[src/rtl/x_sram_arb.sv]
// x_sram_arb: round-robin arbiter with burst lock in front of a single-port SRAM.
// Requester 0 = loader, 1 = compute read, 2 = write-back. Reads answer one cycle
// after their handshake on a shared rdata_o with a per-requester rvalid_o strobe.
module x_sram_arb #(
  parameter int unsigned NREQ     = 3,
  parameter int unsigned AW       = 9,
  parameter int unsigned DW       = 16,
  parameter int unsigned LOCK_MAX = 16
) (
  input  logic                 clk_i,
  input  logic                 rst_ni,
  input  logic [NREQ-1:0]      req_valid_i,
  output logic [NREQ-1:0]      req_ready_o,
  input  logic [NREQ-1:0]      req_we_i,
  input  logic [NREQ-1:0]      req_lock_i,
  input  logic [NREQ*AW-1:0]   req_addr_i,
  input  logic [NREQ*DW-1:0]   req_wdata_i,
  output logic [NREQ-1:0]      rvalid_o,
  output logic [DW-1:0]        rdata_o,
  output logic [AW-1:0]        sram_adr_o,
  output logic [DW-1:0]        sram_d_o,
  output logic                 sram_we_o,
  output logic                 sram_me_o,
  input  logic [DW-1:0]        sram_q_i
);

  localparam int unsigned IW = (NREQ > 1) ? $clog2(NREQ) : 1;
  localparam int unsigned CW = $clog2(LOCK_MAX + 1);

  localparam logic [0:0] ST_FREE   = 1'b0;
  localparam logic [0:0] ST_LOCKED = 1'b1;

  // Count value at which the next locked handshake forces a release.
  localparam logic [CW-1:0] CNT_LAST = CW'(LOCK_MAX - 1);

  logic [0:0]      state_q, state_d;
  logic [IW-1:0]   last_q, last_d;
  logic [IW-1:0]   owner_q, owner_d;
  logic [CW-1:0]   cnt_q, cnt_d;
  logic [NREQ-1:0] rvalid_q, rvalid_d;

  logic [NREQ-1:0] gnt;
  logic            hs;
  logic [IW-1:0]   win;
  int unsigned     idx;

  // Grant selection: locked owner only, otherwise round-robin after last_grant.
  always_comb begin
    gnt = '0;
    hs  = 1'b0;
    win = '0;
    idx = 0;
    if (!rst_ni) begin
      if (state_q == ST_LOCKED) begin
        if (req_valid_i[owner_q]) begin
          gnt[owner_q] = 1'b1;
          hs           = 1'b1;
          win          = owner_q;
        end
      end else begin
        for (int unsigned k = 1; k <= NREQ; k++) begin
          idx = (32'(last_q) + k) % NREQ;
          if (!hs && req_valid_i[idx]) begin
            gnt[idx] = 1'b1;
            hs       = 1'b1;
            win      = IW'(idx);
          end
        end
      end
    end
  end

  // Next-state: last grant, lock engage/release and read-response strobe.
  always_comb begin
    state_d  = state_q;
    last_d   = last_q;
    owner_d  = owner_q;
    cnt_d    = cnt_q;
    rvalid_d = '0;
    if (hs) begin
      last_d = win;
      if (!req_we_i[win]) begin
        rvalid_d[win] = 1'b1;
      end
    end
    if (state_q == ST_LOCKED) begin
      // Owner idle, owner drops lock, or burst limit all end the lock; the
      // owner is already last_grant, so round-robin skips it next.
      if (!req_valid_i[owner_q] || !req_lock_i[owner_q] || (cnt_q == CNT_LAST)) begin
        state_d = ST_FREE;
        cnt_d   = '0;
      end else begin
        cnt_d = cnt_q + CW'(1);
      end
    end else if (hs && req_lock_i[win] && (LOCK_MAX > 1)) begin
      state_d = ST_LOCKED;
      owner_d = win;
      cnt_d   = CW'(1);
    end
  end

  // State registers with synchronous active-high reset.
  always_ff @(posedge clk_i) begin
    if (rst_ni) begin
      state_q  <= ST_FREE;
      last_q   <= IW'(NREQ - 1);
      owner_q  <= '0;
      cnt_q    <= '0;
      rvalid_q <= '0;
    end else begin
      state_q  <= state_d;
      last_q   <= last_d;
      owner_q  <= owner_d;
      cnt_q    <= cnt_d;
      rvalid_q <= rvalid_d;
    end
  end

  // SRAM drive from the winner; everything is zero without a handshake.
  always_comb begin
    sram_me_o  = hs;
    sram_we_o  = 1'b0;
    sram_adr_o = '0;
    sram_d_o   = '0;
    if (hs) begin
      sram_we_o  = req_we_i[win];
      sram_adr_o = req_addr_i[32'(win)*AW +: AW];
      sram_d_o   = req_wdata_i[32'(win)*DW +: DW];
    end
  end

  assign req_ready_o = gnt;
  // Suppress a strobe from a read issued just before reset asserted.
  assign rvalid_o    = rst_ni ? '0 : rvalid_q;
  assign rdata_o     = sram_q_i;

endmodule
[config.mk]
export PLATFORM = ihp-sg13g2
export DESIGN_NAME = x_sram_arb
export DESIGN_NICKNAME = d
export VERILOG_FILES = /design/src/rtl/x_sram_arb.sv
export SDC_FILE = /design/constraint.sdc
export NUM_CORES = 1
export LEC_CHECK = 0
export BUFFER_PORTS_ARGS = -buffer_cell sg13g2_buf_2
export CAP_MARGIN = 20
export CORE_MARGIN = 20
export CORE_UTILIZATION = 39
export DETAILED_ROUTE_END_ITERATION = 16
export PLACE_DENSITY = 0.78
export SYNTH_ARGS = -nofsm -noshare
export SYNTH_HDL_FRONTEND = slang
export SYNTH_SLANG_ARGS = --single-unit
[constraint.sdc]
create_clock -name clk_i -period 1.2 [get_ports clk_i]
set_input_delay 0 -clock clk_i [delete_from_list [all_inputs] [get_ports clk_i]]
set_output_delay 0 -clock clk_i [all_outputs]
set_load 0.01 [all_outputs]
* Word-level counts from Yosys, hierarchy flattened *
Cells that the tools add are included.

storage, ports and cells
  flip-flop bits (word level) = 13
  input port bits = 102
  output and inout port bits = 49
  word-level logic and storage cells = 107

operators by class
  add/sub/neg operators = 4
  $mul = 1
  div/mod/pow operators = 3
  magnitude comparators = 10
  eq/ne operators = 1
  shifts and indexed selects = 2
  multiplexer cells = 60
  bitwise operators = 4
  reductions and logical operators = 17

operator list
  kind                                                                 number
  greater-or-equal comparator 32 x 1 -> 1 bit (second input constant)  3
  less-than comparator 32 x 3 -> 1 bit (second input constant)         3
  remainder unit 32 x 2 -> 32 bit (second input constant)              3
  indexed part select 48 x 7 -> 16 bit                                 1
  two-way mux 3 bit                                                    11
  indexed part select 27 x 7 -> 9 bit                                  1
  two-way mux 1 bit                                                    26
  two-way mux 16 bit                                                   1
  two-way mux 5 bit                                                    3
  binary-select mux 1 bit (select 2 bit)                               7
  two-way mux 2 bit                                                    6
  demux 1 bit (select 2 bit)                                           5
  two-way mux 9 bit                                                    1
  logical AND 1 bit                                                    8
  adder 2 x 2 -> 3 bit (second input constant)                         2
  less-than comparator 2 x 3 -> 1 bit (second input constant)          2
  multiplier 2 x 4 -> 6 bit (second input constant)                    1
  bitwise OR 3 bit                                                     2
  adder 5 x 1 -> 5 bit (second input constant)                         1
  == test 5 x 4 -> 1 bit (second input constant)                       1
  greater-or-equal comparator 2 x 1 -> 1 bit (second input constant)   2
  logical NOT 1 bit                                                    4
  adder 2 x 1 -> 3 bit (second input constant)                         1
  OR reduction 3 bit                                                   1
  4 further kinds                                                      6

* Longest topological paths before layout *
Gate-level depths: netlist of the first run.

  depth in word-level cells = 22
  gate-level depth with buffers = 9

* Worst setup path before layout of the first run *
Ideal clock, no wire load.

  path type = register to register
  start = register last_q[0]
  end = register rvalid_q[0]
  arrival = 957 ps
  data required time = 1065 ps
  slack = 108 ps
  stages on the path, launching flop included = 9
  path buffers = 2
  clock period less this slack = 1092 ps
  path through = dfrbpq_1 > nand3b_1 > and4_1 > a21o_2 > buf_8 > buf_16 > nor2b_2 > o21ai_1 > nor4_2

between the ends
  word-level cells in the longest chain between the ends = 21

RTL lines
  element                                                                                                                  line  text
  start: declaration                                                                                                       37    logic [IW-1:0] last_q, last_d;
  start signal: assignment                                                                                                 106   last_q <= IW'(NREQ - 1);
  start signal: assignment                                                                                                 112   last_q <= last_d;
  adder 2 x 1 -> 3 bit                                                                                                     62    idx = (32'(last_q) + k) % NREQ;
  remainder unit 32 x 2 -> 32 bit                                                                                          62
  binary-select mux 1 bit (select 2 bit)                                                                                   63    if (!hs && req_valid_i[idx]) begin
  two-way mux 1 bit (implied by the code)                                                                                  63
  two-way mux 1 bit                                                                                                        63
  two-way mux 1 bit                                                                                                        54    if (state_q == ST_LOCKED) begin
  two-way mux 1 bit                                                                                                        53    if (!rst_ni) begin
  logical NOT 1 bit                                                                                                        63
  (+5 left out)                                                                                                            -
  logical AND 1 bit                                                                                                        63
  two-way mux 2 bit                                                                                                        63
  two-way mux 2 bit                                                                                                        54
  two-way mux 2 bit                                                                                                        53
  less-than comparator 2 x 3 -> 1 bit (implied by the code) or greater-or-equal comparator 2 x 1 -> 1 bit (tied branches)  83    rvalid_d[win] = 1'b1;
  logical AND 1 bit (implied by the code)                                                                                  83
  two-way mux 1 bit (implied by the code)                                                                                  83
  demux 1 bit (select 2 bit)                                                                                               83
  end signal: assignment                                                                                                   115   rvalid_q <= rvalid_d;
  end: declaration                                                                                                         40    logic [NREQ-1:0] rvalid_q, rvalid_d;

Parallel ways exist; a longest one is shown, timed or not. The select of a mux whose other input is x is not followed.
A chain may end at the register's enable or synchronous reset.

* Worst setup path after layout of the first run *
  start = register last_q[1]
  end = output sram_d_o[0]

between the ends
  word-level cells in the longest chain between the ends = 19

RTL lines
  element                                  line  text
  adder 2 x 1 -> 3 bit                     62
  remainder unit 32 x 2 -> 32 bit          62
  binary-select mux 1 bit (select 2 bit)   63
  two-way mux 1 bit (implied by the code)  63
  two-way mux 1 bit                        63
  two-way mux 1 bit                        54
  two-way mux 1 bit                        53
  logical NOT 1 bit                        63
  (+3 left out)                            -
  two-way mux 1 bit                        53
  logical NOT 1 bit                        63
  logical AND 1 bit                        63
  two-way mux 2 bit                        63
  two-way mux 2 bit                        54
  two-way mux 2 bit                        53
  indexed part select 48 x 7 -> 16 bit     128   sram_d_o = req_wdata_i[32'(win)*DW +: DW];
  two-way mux 16 bit (*)                   125   if (hs) begin
  end: declaration                         21    output logic [DW-1:0] sram_d_o,

Every way passes the cells marked *; elsewhere a longest branch is shown, timed or not. The select of a mux whose other input is x is not followed.

==> results of run 1 <==
## state kept, by name (all words and copies together) (netlist names)
name      flops
cnt_q         5
state_q       1
owner_q       2
rvalid_q      3
last_q        2
## through the flow
stage / area (um^2) / TNS [ns] / hold WS [ns] / utilization / total power [mW]
finish: 4690 / -2.99 / 0.00000825 / 0.604 / 1.46
CTS: 4550 / -2.12 / 0.0000401 / 0.586 / 1.41
global placement: 4210 / 0 / 0.0000401 / 0.542 / 1.15
global route: 4690 / -5.19 / 0.0000619 / 0.604 / 1.52
floorplan: 3230 / 0 / 0.0554 / - / 0.969
detailed placement: 4210 / -0.0754 / 0.0000401 / 0.542 / 1.17
## routing by layer
layer	vias up	part of all wire	global-route usage
Metal1	1156	-	-
Metal2	1003	0.54	0.210
Metal3	75	0.43	0.119
Metal4	0	0.031	0.000554
Metal5	-	0	0
## area by class of cell
type | count | area (um^2) | share of cell area
repair buffers | 172 | 1630 | 0.347
clock buffers | 3 | 43.5 | 0.00928
multi-input cells | 197 | 2180 | 0.465
clock inverters | 1 | 5.44 | 0.00116
tie cells | 13 | 94.3 | 0.0201
flip-flops and latches | 13 | 646 | 0.138
inverters | 13 | 90.7 | 0.0193
## repair_timing
item,in CTS,in global routing
hold buffers,2,0
setup buffers,9,8
resized for setup,53,15
endpoints found under the setup margin,32,35
endpoints found under the hold margin,2,0
pin swaps,7,9
## path summary, 6_finish.rpt
path                                from                     to  slack (ns)  cells after the start
setup / recovery  last_q[1]$_SDFFE_PP1P_            sram_d_o[0]       -0.14                     10
hold / removal              sram_q_i[15]            rdata_o[15]    0.000008                      0
setup reg to reg  last_q[1]$_SDFFE_PP1P_  cnt_q[0]$_SDFFE_PP0P_       -0.08                     10
hold reg to reg    cnt_q[4]$_SDFFE_PP0P_  cnt_q[4]$_SDFFE_PP0P_        0.30                      2
## power by group
| part | internal (mW) | switching [mW] |
|---|---|---|
| Clock | 0.0950 | 0.102 |
| Combinational | 0.336 | 0.301 |
| Sequential | 0.612 | 0.0117 |
## cells in the final DEF (no fill, tap or decap), types with 3 or more instances in the layout
master / Yosys / routed
sg13g2_buf_4: 1 / 7
sg13g2_dfrbpq_1: 13 / 8
sg13g2_nand3_1: 3 / 3
sg13g2_nor2_1: 56 / 34
sg13g2_dfrbpq_2: 0 / 5
sg13g2_buf_8: 6 / 6
sg13g2_or2_1: 3 / 3
sg13g2_nand2b_1: 5 / 5
sg13g2_inv_1: 11 / 11
sg13g2_nor2_2: 1 / 23
sg13g2_nor3_2: 0 / 12
sg13g2_a21o_1: 4 / 4
sg13g2_o21ai_1: 14 / 14
sg13g2_a21oi_1: 18 / 16
sg13g2_nor3_1: 32 / 20
sg13g2_nand2_1: 12 / 10
sg13g2_nor2b_1: 5 / 5
sg13g2_mux2_2: 9 / 9
sg13g2_buf_2: 4 / 130
sg13g2_buf_1: 19 / 30
sg13g2_nand3b_1: 4 / 4
sg13g2_mux2_1: 16 / 16
sg13g2_tiehi: 1 / 13
## cell families (layout without fill, tap and decap cells)
family	after synthesis	count (layout)	share of synthesized area
AOI/OAI and AO/OA	41	41	0.129
xor gates and xnor gates	1	1	0.00461
buffers and inverters	45	189	0.161
DFF	13	13	0.202
muxes	25	25	0.149
other	1	13	0.00231
and+or+nand+nor	130	130	0.351
==> report_table.html, run 1 <==
<table>
<tr><th>Metric</th><th>Value</th></tr>
<tr><th colspan="2">Floorplanning</th></tr>
<tr><td>Vertical extent of the die</td><td>130 um</td></tr>
<tr><td>Total die area</td><td>16900 um^2</td></tr>
<tr><td>Die X-Extent</td><td>~130 um</td></tr>
<tr><td>Number of I/O pins</td><td>151</td></tr>
<tr><td>Initial Util</td><td>0.405</td></tr>
<tr><td>Core box area</td><td>7760 um^2</td></tr>
<tr><td>Count of standard-cell rows</td><td>23</td></tr>
<tr><td>Tapcell count</td><td>0</td></tr>
<tr><th colspan="2">Placement</th></tr>
<tr><td>Final Wtd Congestion</td><td>between 0.6 and 0.7</td></tr>
<tr><td>DP HPWL</td><td>between 8 and 9 mm</td></tr>
<tr><td>Post-Place Worst Slack</td><td>-0.0292 ns</td></tr>
<tr><td>Quantity of I/O buffers inserted on ports</td><td>118</td></tr>
<tr><td>Placed cells</td><td>390</td></tr>
<tr><th colspan="2">Power</th></tr>
<tr><td>Pwr dens</td><td>311 nW/um^2</td></tr>
<tr><td>Peak ir drop on the vdd network</td><td>about 2.8 mV</td></tr>
<tr><td>Leakage power of the design</td><td>228 nW</td></tr>
<tr><th colspan="2">Drt</th></tr>
<tr><td>Post-DR vias/cell</td><td>between 5 and 6</td></tr>
<tr><td>Post-detailed-route count of antenna-violating nets</td><td>0</td></tr>
<tr><td>DRT iter0 DRCs</td><td>119</td></tr>
<tr><td>Length of routed wiring on Metal2</td><td>~5.6 mm</td></tr>
<tr><td>Routed via count</td><td>2234</td></tr>
<tr><td>First-pass iteration count of the detailed router</td><td>5</td></tr>
<tr><td>Routed len/inst</td><td>~25 um</td></tr>
<tr><td>Aggregate routed wire length</td><td>10.5 mm</td></tr>
<tr><td>Drc violations</td><td>0</td></tr>
<tr><td>Metal4 wire len</td><td>between 300 and 400 um</td></tr>
<tr><td>Routed Metal3 length</td><td>4.52 mm</td></tr>
<tr><th colspan="2">Clocking</th></tr>
<tr><td>CTS tree</td><td>built</td></tr>
<tr><td>Clock-pin slew of the registers on the worst-case setup and hold paths</td><td>0.06 ns</td></tr>
<tr><td>Buffer depth of the longest clock path</td><td>2</td></tr>
<tr><td>Worst-skew pair later-pin latency</td><td>approximately 0.18 ns</td></tr>
<tr><td>Master cell of the clock root buffer</td><td>sg13g2_buf_4</td></tr>
<tr><td>CTS Sinks</td><td>13</td></tr>
<tr><td>Clock buffer count from CTS</td><td>3</td></tr>
<tr><td>Count of H-tree levels built during CTS</td><td>1</td></tr>
<tr><th colspan="2">STA</th></tr>
<tr><td>Worst max-slew margin expressed relative to the limit</td><td>0.916</td></tr>
<tr><td>Number of hold-slack violations in the final timing report</td><td>0</td></tr>
<tr><td>Total count of max-transition violations in the final report</td><td>0</td></tr>
<tr><td>Setup clock skew after layout</td><td>0.00693 ns</td></tr>
<tr><td>Number of max-fanout violations in the final report</td><td>0</td></tr>
<tr><td>Final setup violation count</td><td>31</td></tr>
<tr><td>Final critical delay including setup and external delays</td><td>1.34 ns</td></tr>
<tr><td>Worst Tran Pin Value</td><td>around 0.21 ns</td></tr>
<tr><td>Final critical-path share of the clock period</td><td>1.11</td></tr>
<tr><td>Setup repair after global routing missed its margin</td><td>yes</td></tr>
<tr><td>Highest achievable clock rate</td><td>748 MHz</td></tr>
<tr><td>Fin worst setup slack</td><td>-0.137 ns</td></tr>
<tr><th colspan="2">Worst hold path</th></tr>
<tr><td>Worst min-delay path class</td><td>input pin to primary output</td></tr>
<tr><th colspan="2">Setup path</th></tr>
<tr><td>Category of cells accounting for the largest share of critical-path delay</td><td>buffers and inverters</td></tr>
<tr><td>CP Data Arrival Time</td><td>1.34 ns</td></tr>
<tr><td>Type of destination of the critical path</td><td>primary output</td></tr>
<tr><td>Most prevalent standard cell on the critical path</td><td>sg13g2_buf_2</td></tr>
<tr><td>CP max-delay cell</td><td>sg13g2_dfrbpq_2</td></tr>
<tr><td>Required time reported for the critical path endpoint</td><td>between 1 and 1.5 ns</td></tr>
<tr><td>Worst setup path class</td><td>flip-flop to primary output</td></tr>
<tr><td>CP Launch Type</td><td>flip-flop</td></tr>
<tr><td>Worst-path fanout max</td><td>8</td></tr>
<tr><td>Largest stage delay on the critical path</td><td>0.21 ns</td></tr>
<tr><td>Ordered list of cells on the worst path</td><td>buf_1 &gt; a21oi_1 &gt; nor3_2 &gt; nor2_2 &gt; nand2_2 &gt; buf_2 &gt; buf_4 &gt; nor2_1 &gt; nor3_1 &gt; buf_2</td></tr>
<tr><td>Number of buffer and inverter instances along the worst setup path</td><td>4</td></tr>
<tr><th colspan="2">Logic synthesis</th></tr>
<tr><td>Mapped cell area</td><td>3150 um^2</td></tr>
<tr><td>Post-synth top area share</td><td>0.202</td></tr>
<tr><td>Biggest area consumer among synthesized cells</td><td>sg13g2_dfrbpq_1</td></tr>
<tr><td>Cell types occupying the most area after synthesis</td><td>sg13g2_dfrbpq_1, sg13g2_nor2_1, sg13g2_mux2_1</td></tr>
<tr><td>Most numerous cell types in the synthesized netlist</td><td>sg13g2_nor2_1, sg13g2_nor3_1, sg13g2_buf_1, sg13g2_a21oi_1, sg13g2_mux2_1</td></tr>
<tr><td>Average cell area after synthesis</td><td>~12 um^2</td></tr>
<tr><td>Main synth FF type</td><td>sg13g2_dfrbpq_1</td></tr>
<tr><td>Warnings, synthesis</td><td>1</td></tr>
<tr><td>Unique masters post-synth</td><td>35</td></tr>
<tr><td>Flop and latch count out of synthesis</td><td>13</td></tr>
<tr><td>Sequential share of the synthesized area</td><td>0.202</td></tr>
<tr><td>Top-count cell post-synth</td><td>sg13g2_nor2_1</td></tr>
<tr><td>Number of cells produced by synthesis</td><td>256</td></tr>
<tr><th colspan="2">Global routing</th></tr>
<tr><td>Antenna violations before repair</td><td>0</td></tr>
<tr><td>Wire length of the first global-routing pass</td><td>15.1 mm</td></tr>
<tr><td>Pin count of the biggest net entering global routing</td><td>9</td></tr>
<tr><td>Total track usage</td><td>0.0795</td></tr>
<tr><td>Sum of overflow across all layers after global routing</td><td>0</td></tr>
<tr><td>Via count of the first global-routing pass</td><td>2146</td></tr>
<tr><th colspan="2">Layout</th></tr>
<tr><td>Area growth from synthesis to layout</td><td>49.1%</td></tr>
<tr><td>Final standard cell count with taps included and fillers excluded</td><td>412</td></tr>
<tr><td>Count of nets after finishing</td><td>515</td></tr>
<tr><td>Antenna Diode Count</td><td>0</td></tr>
<tr><td>Share of post-route cells with drive strength above 1</td><td>0.495</td></tr>
<tr><td>Fill cell total of the finished layout</td><td>423</td></tr>
<tr><th colspan="2">Run status</th></tr>
<tr><td>Violations in the final reports</td><td>setup timing</td></tr>
<tr><td>Outcome</td><td>finished with violations</td></tr>
<tr><th colspan="2">Run</th></tr>
<tr><td>Maxcap violations</td><td>0</td></tr>
</table>
(Power assumes the default switching activity.)
==> run 2, diff against run 1 <==
Settings changed: SETUP_SLACK_MARGIN set to 0.05.
==> run 2 against run 1 <==
Compared with the run above:
- the flow still finishes with violations (setup timing)
- cell area is 1.1% higher
- register-to-register slack better by 0.03 ns
- die area stayed put
- clock power hardly changed
- clock-buffer cell count stayed put
- final cell count is 0.49% higher
- worst setup slack better by 0.026 ns
- first-iteration DRC count is 7.6% higher
- worst hold slack stayed put
- critical path depth is 2 lower
- total power is 0.91% higher
==> report_table.html, run 2 (same netlist as run 1, synthesis figures left out) <==
<table>
<tr><th>Metric</th><th>Value</th></tr>
<tr><th colspan="2">Run status</th></tr>
<tr><td>Outcome</td><td>finished with violations</td></tr>
<tr><td>Violations in the final reports</td><td>setup timing</td></tr>
<tr><th colspan="2">Layout</th></tr>
<tr><td>Area growth from synthesis to layout</td><td>50.7%</td></tr>
<tr><td>Number of flip-flops in the largest register</td><td>5</td></tr>
<tr><td>Leading cell type in the layout, fill and taps excluded</td><td>sg13g2_buf_2</td></tr>
<tr><td>Registers with the most flip-flops</td><td>cnt_q (5), rvalid_q (3)</td></tr>
<tr><td>Antenna Diode Count</td><td>0</td></tr>
<tr><td>Share of post-route cells with drive strength above 1</td><td>0.507</td></tr>
<tr><td>Most used cells in the layout excluding fill and tap cells</td><td>sg13g2_buf_2, sg13g2_nor2_1, sg13g2_buf_1</td></tr>
<tr><td>Most flop-heavy register</td><td>cnt_q</td></tr>
<tr><td>Count of nets after finishing</td><td>517</td></tr>
<tr><th colspan="2">STA</th></tr>
<tr><td>Fin worst setup slack</td><td>-0.111 ns</td></tr>
<tr><td>Final setup violation count</td><td>33</td></tr>
<tr><td>Worst Tran Pin Value</td><td>0.210 ns</td></tr>
<tr><td>Highest achievable clock rate</td><td>763 MHz</td></tr>
<tr><td>Setup clock skew after layout</td><td>roughly 0.005 ns</td></tr>
<tr><td>Setup repair after global routing missed its margin</td><td>yes</td></tr>
<tr><td>Number of hold-slack violations in the final timing report</td><td>0</td></tr>
<tr><td>Worst max-slew margin expressed relative to the limit</td><td>0.916</td></tr>
<tr><td>Total count of max-transition violations in the final report</td><td>0</td></tr>
<tr><td>Final critical-path share of the clock period</td><td>1.09</td></tr>
<tr><td>Final critical delay including setup and external delays</td><td>around 1.3 ns</td></tr>
<tr><td>Number of max-fanout violations in the final report</td><td>0</td></tr>
<tr><th colspan="2">Drt</th></tr>
<tr><td>DRT iter0 DRCs</td><td>128</td></tr>
<tr><td>Drc violations</td><td>0</td></tr>
<tr><td>Post-DR vias/cell</td><td>5.37</td></tr>
<tr><td>Routed via count</td><td>2224</td></tr>
<tr><td>Aggregate routed wire length</td><td>10.6 mm</td></tr>
<tr><td>Routed len/inst</td><td>25.6 um</td></tr>
<tr><td>Post-detailed-route count of antenna-violating nets</td><td>0</td></tr>
<tr><td>First-pass iteration count of the detailed router</td><td>4</td></tr>
<tr><th colspan="2">Setup path</th></tr>
<tr><td>Worst-path fanout max</td><td>7</td></tr>
<tr><td>Worst setup path class</td><td>flip-flop to primary output</td></tr>
<tr><td>Category of cells accounting for the largest share of critical-path delay</td><td>simple AND/OR/NAND/NOR gates</td></tr>
<tr><td>Largest stage delay on the critical path</td><td>0.21 ns</td></tr>
<tr><td>Type of destination of the critical path</td><td>primary output</td></tr>
<tr><td>Launch point of the worst path</td><td>last_q[0]$_SDFFE_PP0P_</td></tr>
<tr><td>Register-to-register setup slack</td><td>-0.05 ns</td></tr>
<tr><td>CP max-delay cell</td><td>sg13g2_dfrbpq_2</td></tr>
<tr><td>Required time reported for the critical path endpoint</td><td>1.20 ns</td></tr>
<tr><td>CP Launch Type</td><td>flip-flop</td></tr>
<tr><td>Worst flop-to-flop path endpoint</td><td>cnt_q[4]$_SDFFE_PP0P_</td></tr>
<tr><td>Path depth of the worst reg2reg path</td><td>9</td></tr>
<tr><td>Number of buffer and inverter instances along the worst setup path</td><td>2</td></tr>
<tr><td>Path length in cells of the critical path</td><td>8</td></tr>
<tr><td>CP Data Arrival Time</td><td>1.31 ns</td></tr>
<tr><td>Startpoint of the most critical register-to-register path</td><td>last_q[1]$_SDFFE_PP1P_</td></tr>
<tr><td>End point of the critical path</td><td>sram_d_o[6]</td></tr>
<tr><td>Ordered list of cells on the worst path</td><td>nand3b_1 &gt; and4_1 &gt; a21o_2 &gt; buf_1 &gt; mux2_2 &gt; nor2_2 &gt; nor3_2 &gt; buf_2</td></tr>
<tr><th colspan="2">Placement</th></tr>
<tr><td>Post-Place Worst Slack</td><td>-0.0292 ns</td></tr>
<tr><td>DP HPWL</td><td>8.28 mm</td></tr>
<tr><td>Final Wtd Congestion</td><td>0.629</td></tr>
<tr><td>Quantity of I/O buffers inserted on ports</td><td>118</td></tr>
<tr><th colspan="2">Clocking</th></tr>
<tr><td>Master cell of the clock root buffer</td><td>sg13g2_buf_4</td></tr>
<tr><td>Buffer depth of the longest clock path</td><td>2</td></tr>
<tr><td>Clock buffer count from CTS</td><td>3</td></tr>
<tr><td>Count of H-tree levels built during CTS</td><td>1</td></tr>
<tr><td>CTS Sinks</td><td>13</td></tr>
<tr><td>CTS tree</td><td>built</td></tr>
<tr><td>Worst-skew pair later-pin latency</td><td>0.18 ns</td></tr>
<tr><td>Clock-pin slew of the registers on the worst-case setup and hold paths</td><td>~0.050 ns</td></tr>
<tr><th colspan="2">Global routing</th></tr>
<tr><td>Sum of overflow across all layers after global routing</td><td>0</td></tr>
<tr><td>Total track usage</td><td>0.0809</td></tr>
<tr><td>Wire length of the first global-routing pass</td><td>15.4 mm</td></tr>
<tr><td>Antenna violations before repair</td><td>0</td></tr>
<tr><td>Via count of the first global-routing pass</td><td>2170</td></tr>
<tr><td>Pin count of the biggest net entering global routing</td><td>9</td></tr>
<tr><th colspan="2">Run</th></tr>
<tr><td>Maxcap violations</td><td>0</td></tr>
<tr><th colspan="2">Floorplanning</th></tr>
<tr><td>Die X-Extent</td><td>between 100 and 150 um</td></tr>
<tr><td>Number of I/O pins</td><td>151</td></tr>
<tr><td>Core box area</td><td>just under 8000 um^2</td></tr>
<tr><td>Initial Util</td><td>0.405</td></tr>
<tr><td>Vertical extent of the die</td><td>130 um</td></tr>
<tr><td>Total die area</td><td>16900 um^2</td></tr>
<tr><td>Count of standard-cell rows</td><td>23</td></tr>
<tr><td>Tapcell count</td><td>0</td></tr>
<tr><th colspan="2">Power</th></tr>
<tr><td>Final total power</td><td>1.47 mW</td></tr>
<tr><td>Peak ir drop on the vdd network</td><td>roughly 2.8 mV</td></tr>
<tr><td>Leakage power of the design</td><td>225 nW</td></tr>
<tr><td>Pwr dens</td><td>approximately 310 nW/um^2</td></tr>
<tr><th colspan="2">Worst hold path</th></tr>
<tr><td>Worst min-delay path class</td><td>input pin to primary output</td></tr>
</table>
[run 2: cell count changes in the layout (fill, tap and decap cells not counted), sizes merged]
cell	before	now
buf	173	175
[run 2: where the power goes]
part           switching [mW]  internal (mW)
clock network           0.103         0.0951
registers              0.0117          0.612
logic                   0.307          0.343
total                   0.421           1.05
[run 2: worst min path at each step]
stage                            start  depth (start not counted)  slack, ns                endpoint
final                     sram_q_i[15]                          0   0.000008             rdata_o[15]
after global routing       sram_q_i[9]                          0    0.00006              rdata_o[9]
after CTS                  sram_q_i[0]                          0    0.00004              rdata_o[0]
after detailed placement   sram_q_i[0]                          0    0.00004              rdata_o[0]
after global placement     sram_q_i[0]                          0    0.00004              rdata_o[0]
after floorplan            req_we_i[1]                          1       0.06  rvalid_q[1]$_SDFF_PP0_
[run 2: what timing repair did]
item	CTS	global route
hold buffers	2	0
setup endpoints to repair	35	38
setup buffers	11	8
gates resized for setup	57	19
endpoints found under the hold margin	2	0
pin swaps	11	11
[run 2: metal layers]
metal | global-route usage | vias up | wire length [um]
Metal1 | - | 1158 | -
Metal2 | 0.215 | 986 | 5650
Metal3 | 0.121 | 80 | 4520
Metal4 | 0 | 0 | 433
Metal5 | 0 | - | 0
[run 2: cell type report]
cell class / count / area (um^2)
clock buffer: 3 / 43.5
clock inverter: 1 / 5.44
fill: 419 / 3020
inverter: 13 / 90.7
multi-input combinational: 197 / 2200
sequential: 13 / 646
tie: 13 / 94.3
timing repair buffer: 174 / 1660
[run 2: through the flow]
stage | util | TNS [ns] | hold slack [ns] | cell area (um^2) | instances
after global placement | 0.542 | 0 | 0.0000401 | 4210 | 390
final | 0.611 | -2.52 | 0.00000825 | 4740 | 414
after floorplan | - | 0 | 0.0554 | 3230 | 268
after detailed placement | 0.542 | -0.0754 | 0.0000401 | 4210 | 390
after global routing | 0.611 | -5.10 | 0.0000619 | 4740 | 414
after CTS | 0.590 | -2.12 | 0.0000401 | 4580 | 407
==> run 3, diff against run 2 <==
Settings changed: RECOVER_POWER set to 100.
==> run 3 against run 2 <==
Compared with the run above:
- the flow still finishes with violations (setup timing)
- first-iteration DRC count grew 11%
- non-clock buffer count did not move
- total power about the same
- critical endpoint unchanged
- cell area down 0.11%
- critical path depth unchanged
- register-to-register slack about the same
- global-route usage unchanged
- clock power hardly changed
- sequential share of layout area barely moved
- final cell count did not move
- die area unchanged
- wire length is essentially flat
==> report_table.html, run 3 (same netlist as run 1, synthesis figures left out) <==
<table>
<tr><th>Metric</th><th>Value</th></tr>
<tr><th colspan="2">Global routing</th></tr>
<tr><td>Pin count of the biggest net entering global routing</td><td>9</td></tr>
<tr><td>Total track usage</td><td>0.0809</td></tr>
<tr><td>Sum of overflow across all layers after global routing</td><td>0</td></tr>
<tr><td>Wire length of the first global-routing pass</td><td>15.4 mm</td></tr>
<tr><td>Via count of the first global-routing pass</td><td>2170</td></tr>
<tr><td>Antenna violations before repair</td><td>0</td></tr>
<tr><th colspan="2">Run status</th></tr>
<tr><td>Violations in the final reports</td><td>setup timing</td></tr>
<tr><td>Outcome</td><td>finished with violations</td></tr>
<tr><th colspan="2">Floorplanning</th></tr>
<tr><td>Die X-Extent</td><td>around 130 um</td></tr>
<tr><td>Number of I/O pins</td><td>151</td></tr>
<tr><td>Vertical extent of the die</td><td>130 um</td></tr>
<tr><td>Initial Util</td><td>0.405</td></tr>
<tr><td>Tapcell count</td><td>0</td></tr>
<tr><td>Total die area</td><td>roughly 17000 um^2</td></tr>
<tr><td>Core box area</td><td>7760 um^2</td></tr>
<tr><td>Count of standard-cell rows</td><td>23</td></tr>
<tr><th colspan="2">Setup path</th></tr>
<tr><td>Ordered list of cells on the worst path</td><td>nand3b_1 &gt; and4_1 &gt; a21o_2 &gt; buf_1 &gt; mux2_2 &gt; nor2_2 &gt; nor3_2 &gt; buf_2</td></tr>
<tr><td>CP Launch Type</td><td>flip-flop</td></tr>
<tr><td>Worst flop-to-flop path endpoint</td><td>cnt_q[4]$_SDFFE_PP0P_</td></tr>
<tr><td>CP Data Arrival Time</td><td>1.31 ns</td></tr>
<tr><td>Largest stage delay on the critical path</td><td>0.21 ns</td></tr>
<tr><td>Required time reported for the critical path endpoint</td><td>between 1 and 1.5 ns</td></tr>
<tr><td>Worst setup path class</td><td>flip-flop to primary output</td></tr>
<tr><td>CP max-delay cell</td><td>sg13g2_dfrbpq_2</td></tr>
<tr><td>Register-to-register setup slack</td><td>-0.05 ns</td></tr>
<tr><td>Path depth of the worst reg2reg path</td><td>9</td></tr>
<tr><td>Startpoint of the most critical register-to-register path</td><td>last_q[1]$_SDFFE_PP1P_</td></tr>
<tr><td>Type of destination of the critical path</td><td>primary output</td></tr>
<tr><td>Worst-path fanout max</td><td>7</td></tr>
<tr><th colspan="2">STA</th></tr>
<tr><td>Number of hold-slack violations in the final timing report</td><td>0</td></tr>
<tr><td>Setup clock skew after layout</td><td>0.00513 ns</td></tr>
<tr><td>Total count of max-transition violations in the final report</td><td>0</td></tr>
<tr><td>Worst max-slew margin expressed relative to the limit</td><td>0.915</td></tr>
<tr><td>Post-Route Hold Slack</td><td>0.00000825 ns</td></tr>
<tr><td>Setup repair after global routing missed its margin</td><td>yes</td></tr>
<tr><td>Setup TNS</td><td>-2.50 ns</td></tr>
<tr><td>Final setup violation count</td><td>33</td></tr>
<tr><td>Worst Tran Pin Value</td><td>~0.21 ns</td></tr>
<tr><td>Highest achievable clock rate</td><td>762 MHz</td></tr>
<tr><td>Number of max-fanout violations in the final report</td><td>0</td></tr>
<tr><td>Fin worst setup slack</td><td>-0.112 ns</td></tr>
<tr><td>Final critical delay including setup and external delays</td><td>1.31 ns</td></tr>
<tr><td>Final critical-path share of the clock period</td><td>1.09</td></tr>
<tr><th colspan="2">Power</th></tr>
<tr><td>Total net switching power</td><td>between 400 and 500 uW</td></tr>
<tr><td>Combinational Power Share</td><td>0.441</td></tr>
<tr><td>Sequential cell fraction of total power</td><td>0.424</td></tr>
<tr><td>Internal cell power</td><td>1.05 mW</td></tr>
<tr><td>Pwr dens</td><td>310 nW/um^2</td></tr>
<tr><td>Switching portion of total power</td><td>0.286</td></tr>
<tr><td>Proportion of power drawn by the clock network</td><td>0.135</td></tr>
<tr><td>Leakage power of the design</td><td>225 nW</td></tr>
<tr><td>Peak ir drop on the vdd network</td><td>2.75 mV</td></tr>
<tr><th colspan="2">Clocking</th></tr>
<tr><td>Clock-pin slew of the registers on the worst-case setup and hold paths</td><td>0.05 ns</td></tr>
<tr><td>Count of H-tree levels built during CTS</td><td>1</td></tr>
<tr><td>Worst-skew pair later-pin latency</td><td>0.18 ns</td></tr>
<tr><td>CTS tree</td><td>built</td></tr>
<tr><td>CTS Sinks</td><td>13</td></tr>
<tr><td>Master cell of the clock root buffer</td><td>sg13g2_buf_4</td></tr>
<tr><td>Clock buffer count from CTS</td><td>3</td></tr>
<tr><td>Buffer depth of the longest clock path</td><td>2</td></tr>
<tr><th colspan="2">Layout</th></tr>
<tr><td>Final standard cell count with taps included and fillers excluded</td><td>414</td></tr>
<tr><td>Number of flip-flops in the largest register</td><td>5</td></tr>
<tr><td>Antenna Diode Count</td><td>0</td></tr>
<tr><td>Area growth from synthesis to layout</td><td>50.6%</td></tr>
<tr><td>Share of post-route cells with drive strength above 1</td><td>0.500</td></tr>
<tr><td>Leading cell type in the layout, fill and taps excluded</td><td>sg13g2_buf_2</td></tr>
<tr><td>Registers with the most flip-flops</td><td>cnt_q (5), rvalid_q (3)</td></tr>
<tr><td>Most used cells in the layout excluding fill and tap cells</td><td>sg13g2_buf_2, sg13g2_nor2_1, sg13g2_buf_1</td></tr>
<tr><td>Most flop-heavy register</td><td>cnt_q</td></tr>
<tr><td>Count of nets after finishing</td><td>517</td></tr>
<tr><th colspan="2">Drt</th></tr>
<tr><td>First-pass iteration count of the detailed router</td><td>4</td></tr>
<tr><td>Post-DR vias/cell</td><td>5.36</td></tr>
<tr><td>Aggregate routed wire length</td><td>10.6 mm</td></tr>
<tr><td>Drc violations</td><td>0</td></tr>
<tr><td>Post-detailed-route count of antenna-violating nets</td><td>0</td></tr>
<tr><td>Routed len/inst</td><td>25.6 um</td></tr>
<tr><td>DRT iter0 DRCs</td><td>about 140</td></tr>
<tr><td>Routed via count</td><td>2219</td></tr>
<tr><th colspan="2">Worst hold path</th></tr>
<tr><td>Startpoint of the worst hold path</td><td>sram_q_i[15]</td></tr>
<tr><td>Worst Hold Endpoint</td><td>rdata_o[15]</td></tr>
<tr><td>Worst min-delay path class</td><td>input pin to primary output</td></tr>
<tr><td>Instance count along the most critical hold path</td><td>0</td></tr>
<tr><th colspan="2">Placement</th></tr>
<tr><td>DP HPWL</td><td>8.28 mm</td></tr>
<tr><td>Quantity of I/O buffers inserted on ports</td><td>118</td></tr>
<tr><td>Final Wtd Congestion</td><td>0.629</td></tr>
<tr><td>Post-Place Worst Slack</td><td>-0.0292 ns</td></tr>
<tr><td>Placed cells</td><td>390</td></tr>
<tr><th colspan="2">Run</th></tr>
<tr><td>Maxcap violations</td><td>0</td></tr>
</table>
[run 3: layout make-up]
type | instances | area (um^2)
clock buffer | 3 | 43.5
timing repair buffer | 174 | 1650
fill | 421 | 3020
inverter | 13 | 90.7
tie | 13 | 94.3
sequential | 13 | 646
multi-input combinational | 197 | 2200
clock inverter | 1 | 5.44
[run 3: power groups by stage]
stage	logic [mW]	registers [mW]	clock network (mW)
after global routing	0.697	0.625	0.214
after floorplan	0.342	0.628	0
after CTS	0.601	0.624	0.197
final	0.649	0.624	0.198
after detailed placement	0.536	0.630	0
after global placement	0.524	0.629	0
[run 3: timing repair]
item                                   in CTS  in global routing
hold buffers                                2                  0
gates resized for setup                    57                 19
pin swaps                                  11                 11
endpoints found under the hold margin       2                  0
setup buffers                              11                  8
setup endpoints to repair                  35                 38
[run 3: layer usage]
metal,vias up,routed length [um],global-route usage,share of wire
Metal3,82,4530,0.121,0.43
Metal5,-,0,0,0
Metal2,979,5640,0.215,0.53
Metal1,1158,-,-,-
Metal4,0,424,0,0.040
[run 3: worst max-delay path: cells and delay by family, from the launching register on]
family / cells / cell delay (ns)
flops: 1 / 0.21
simple gates: 4 / 0.34
mux: 1 / 0.19
compound gates: 1 / 0.19
buf+inv: 2 / 0.21
[run 3: worst max path at each step]
stage	startpoint	to	slack, ns
after detailed placement	owner_q[0]$_SDFFE_PP0P_	cnt_q[3]$_SDFFE_PP0P_	-0.03
after floorplan	last_q[0]$_SDFFE_PP0P_	rvalid_q[0]$_SDFF_PP0_	0.11
after CTS	last_q[0]$_SDFFE_PP0P_	sram_d_o[3]	-0.09
final	last_q[0]$_SDFFE_PP0P_	sram_d_o[6]	-0.11
after global routing	last_q[0]$_SDFFE_PP0P_	sram_d_o[6]	-0.20
after global placement	state_q$_SDFF_PP0_	cnt_q[3]$_SDFFE_PP0P_	0.007
[run 3: through the flow]
step	power [mW]	utilization	instance area [um^2]
finish	1.47	0.610	4740
CTS	1.42	0.590	4580
global placement	1.15	0.542	4210
global route	1.54	0.610	4740
detailed placement	1.17	0.542	4210
floorplan	0.969	-	3230
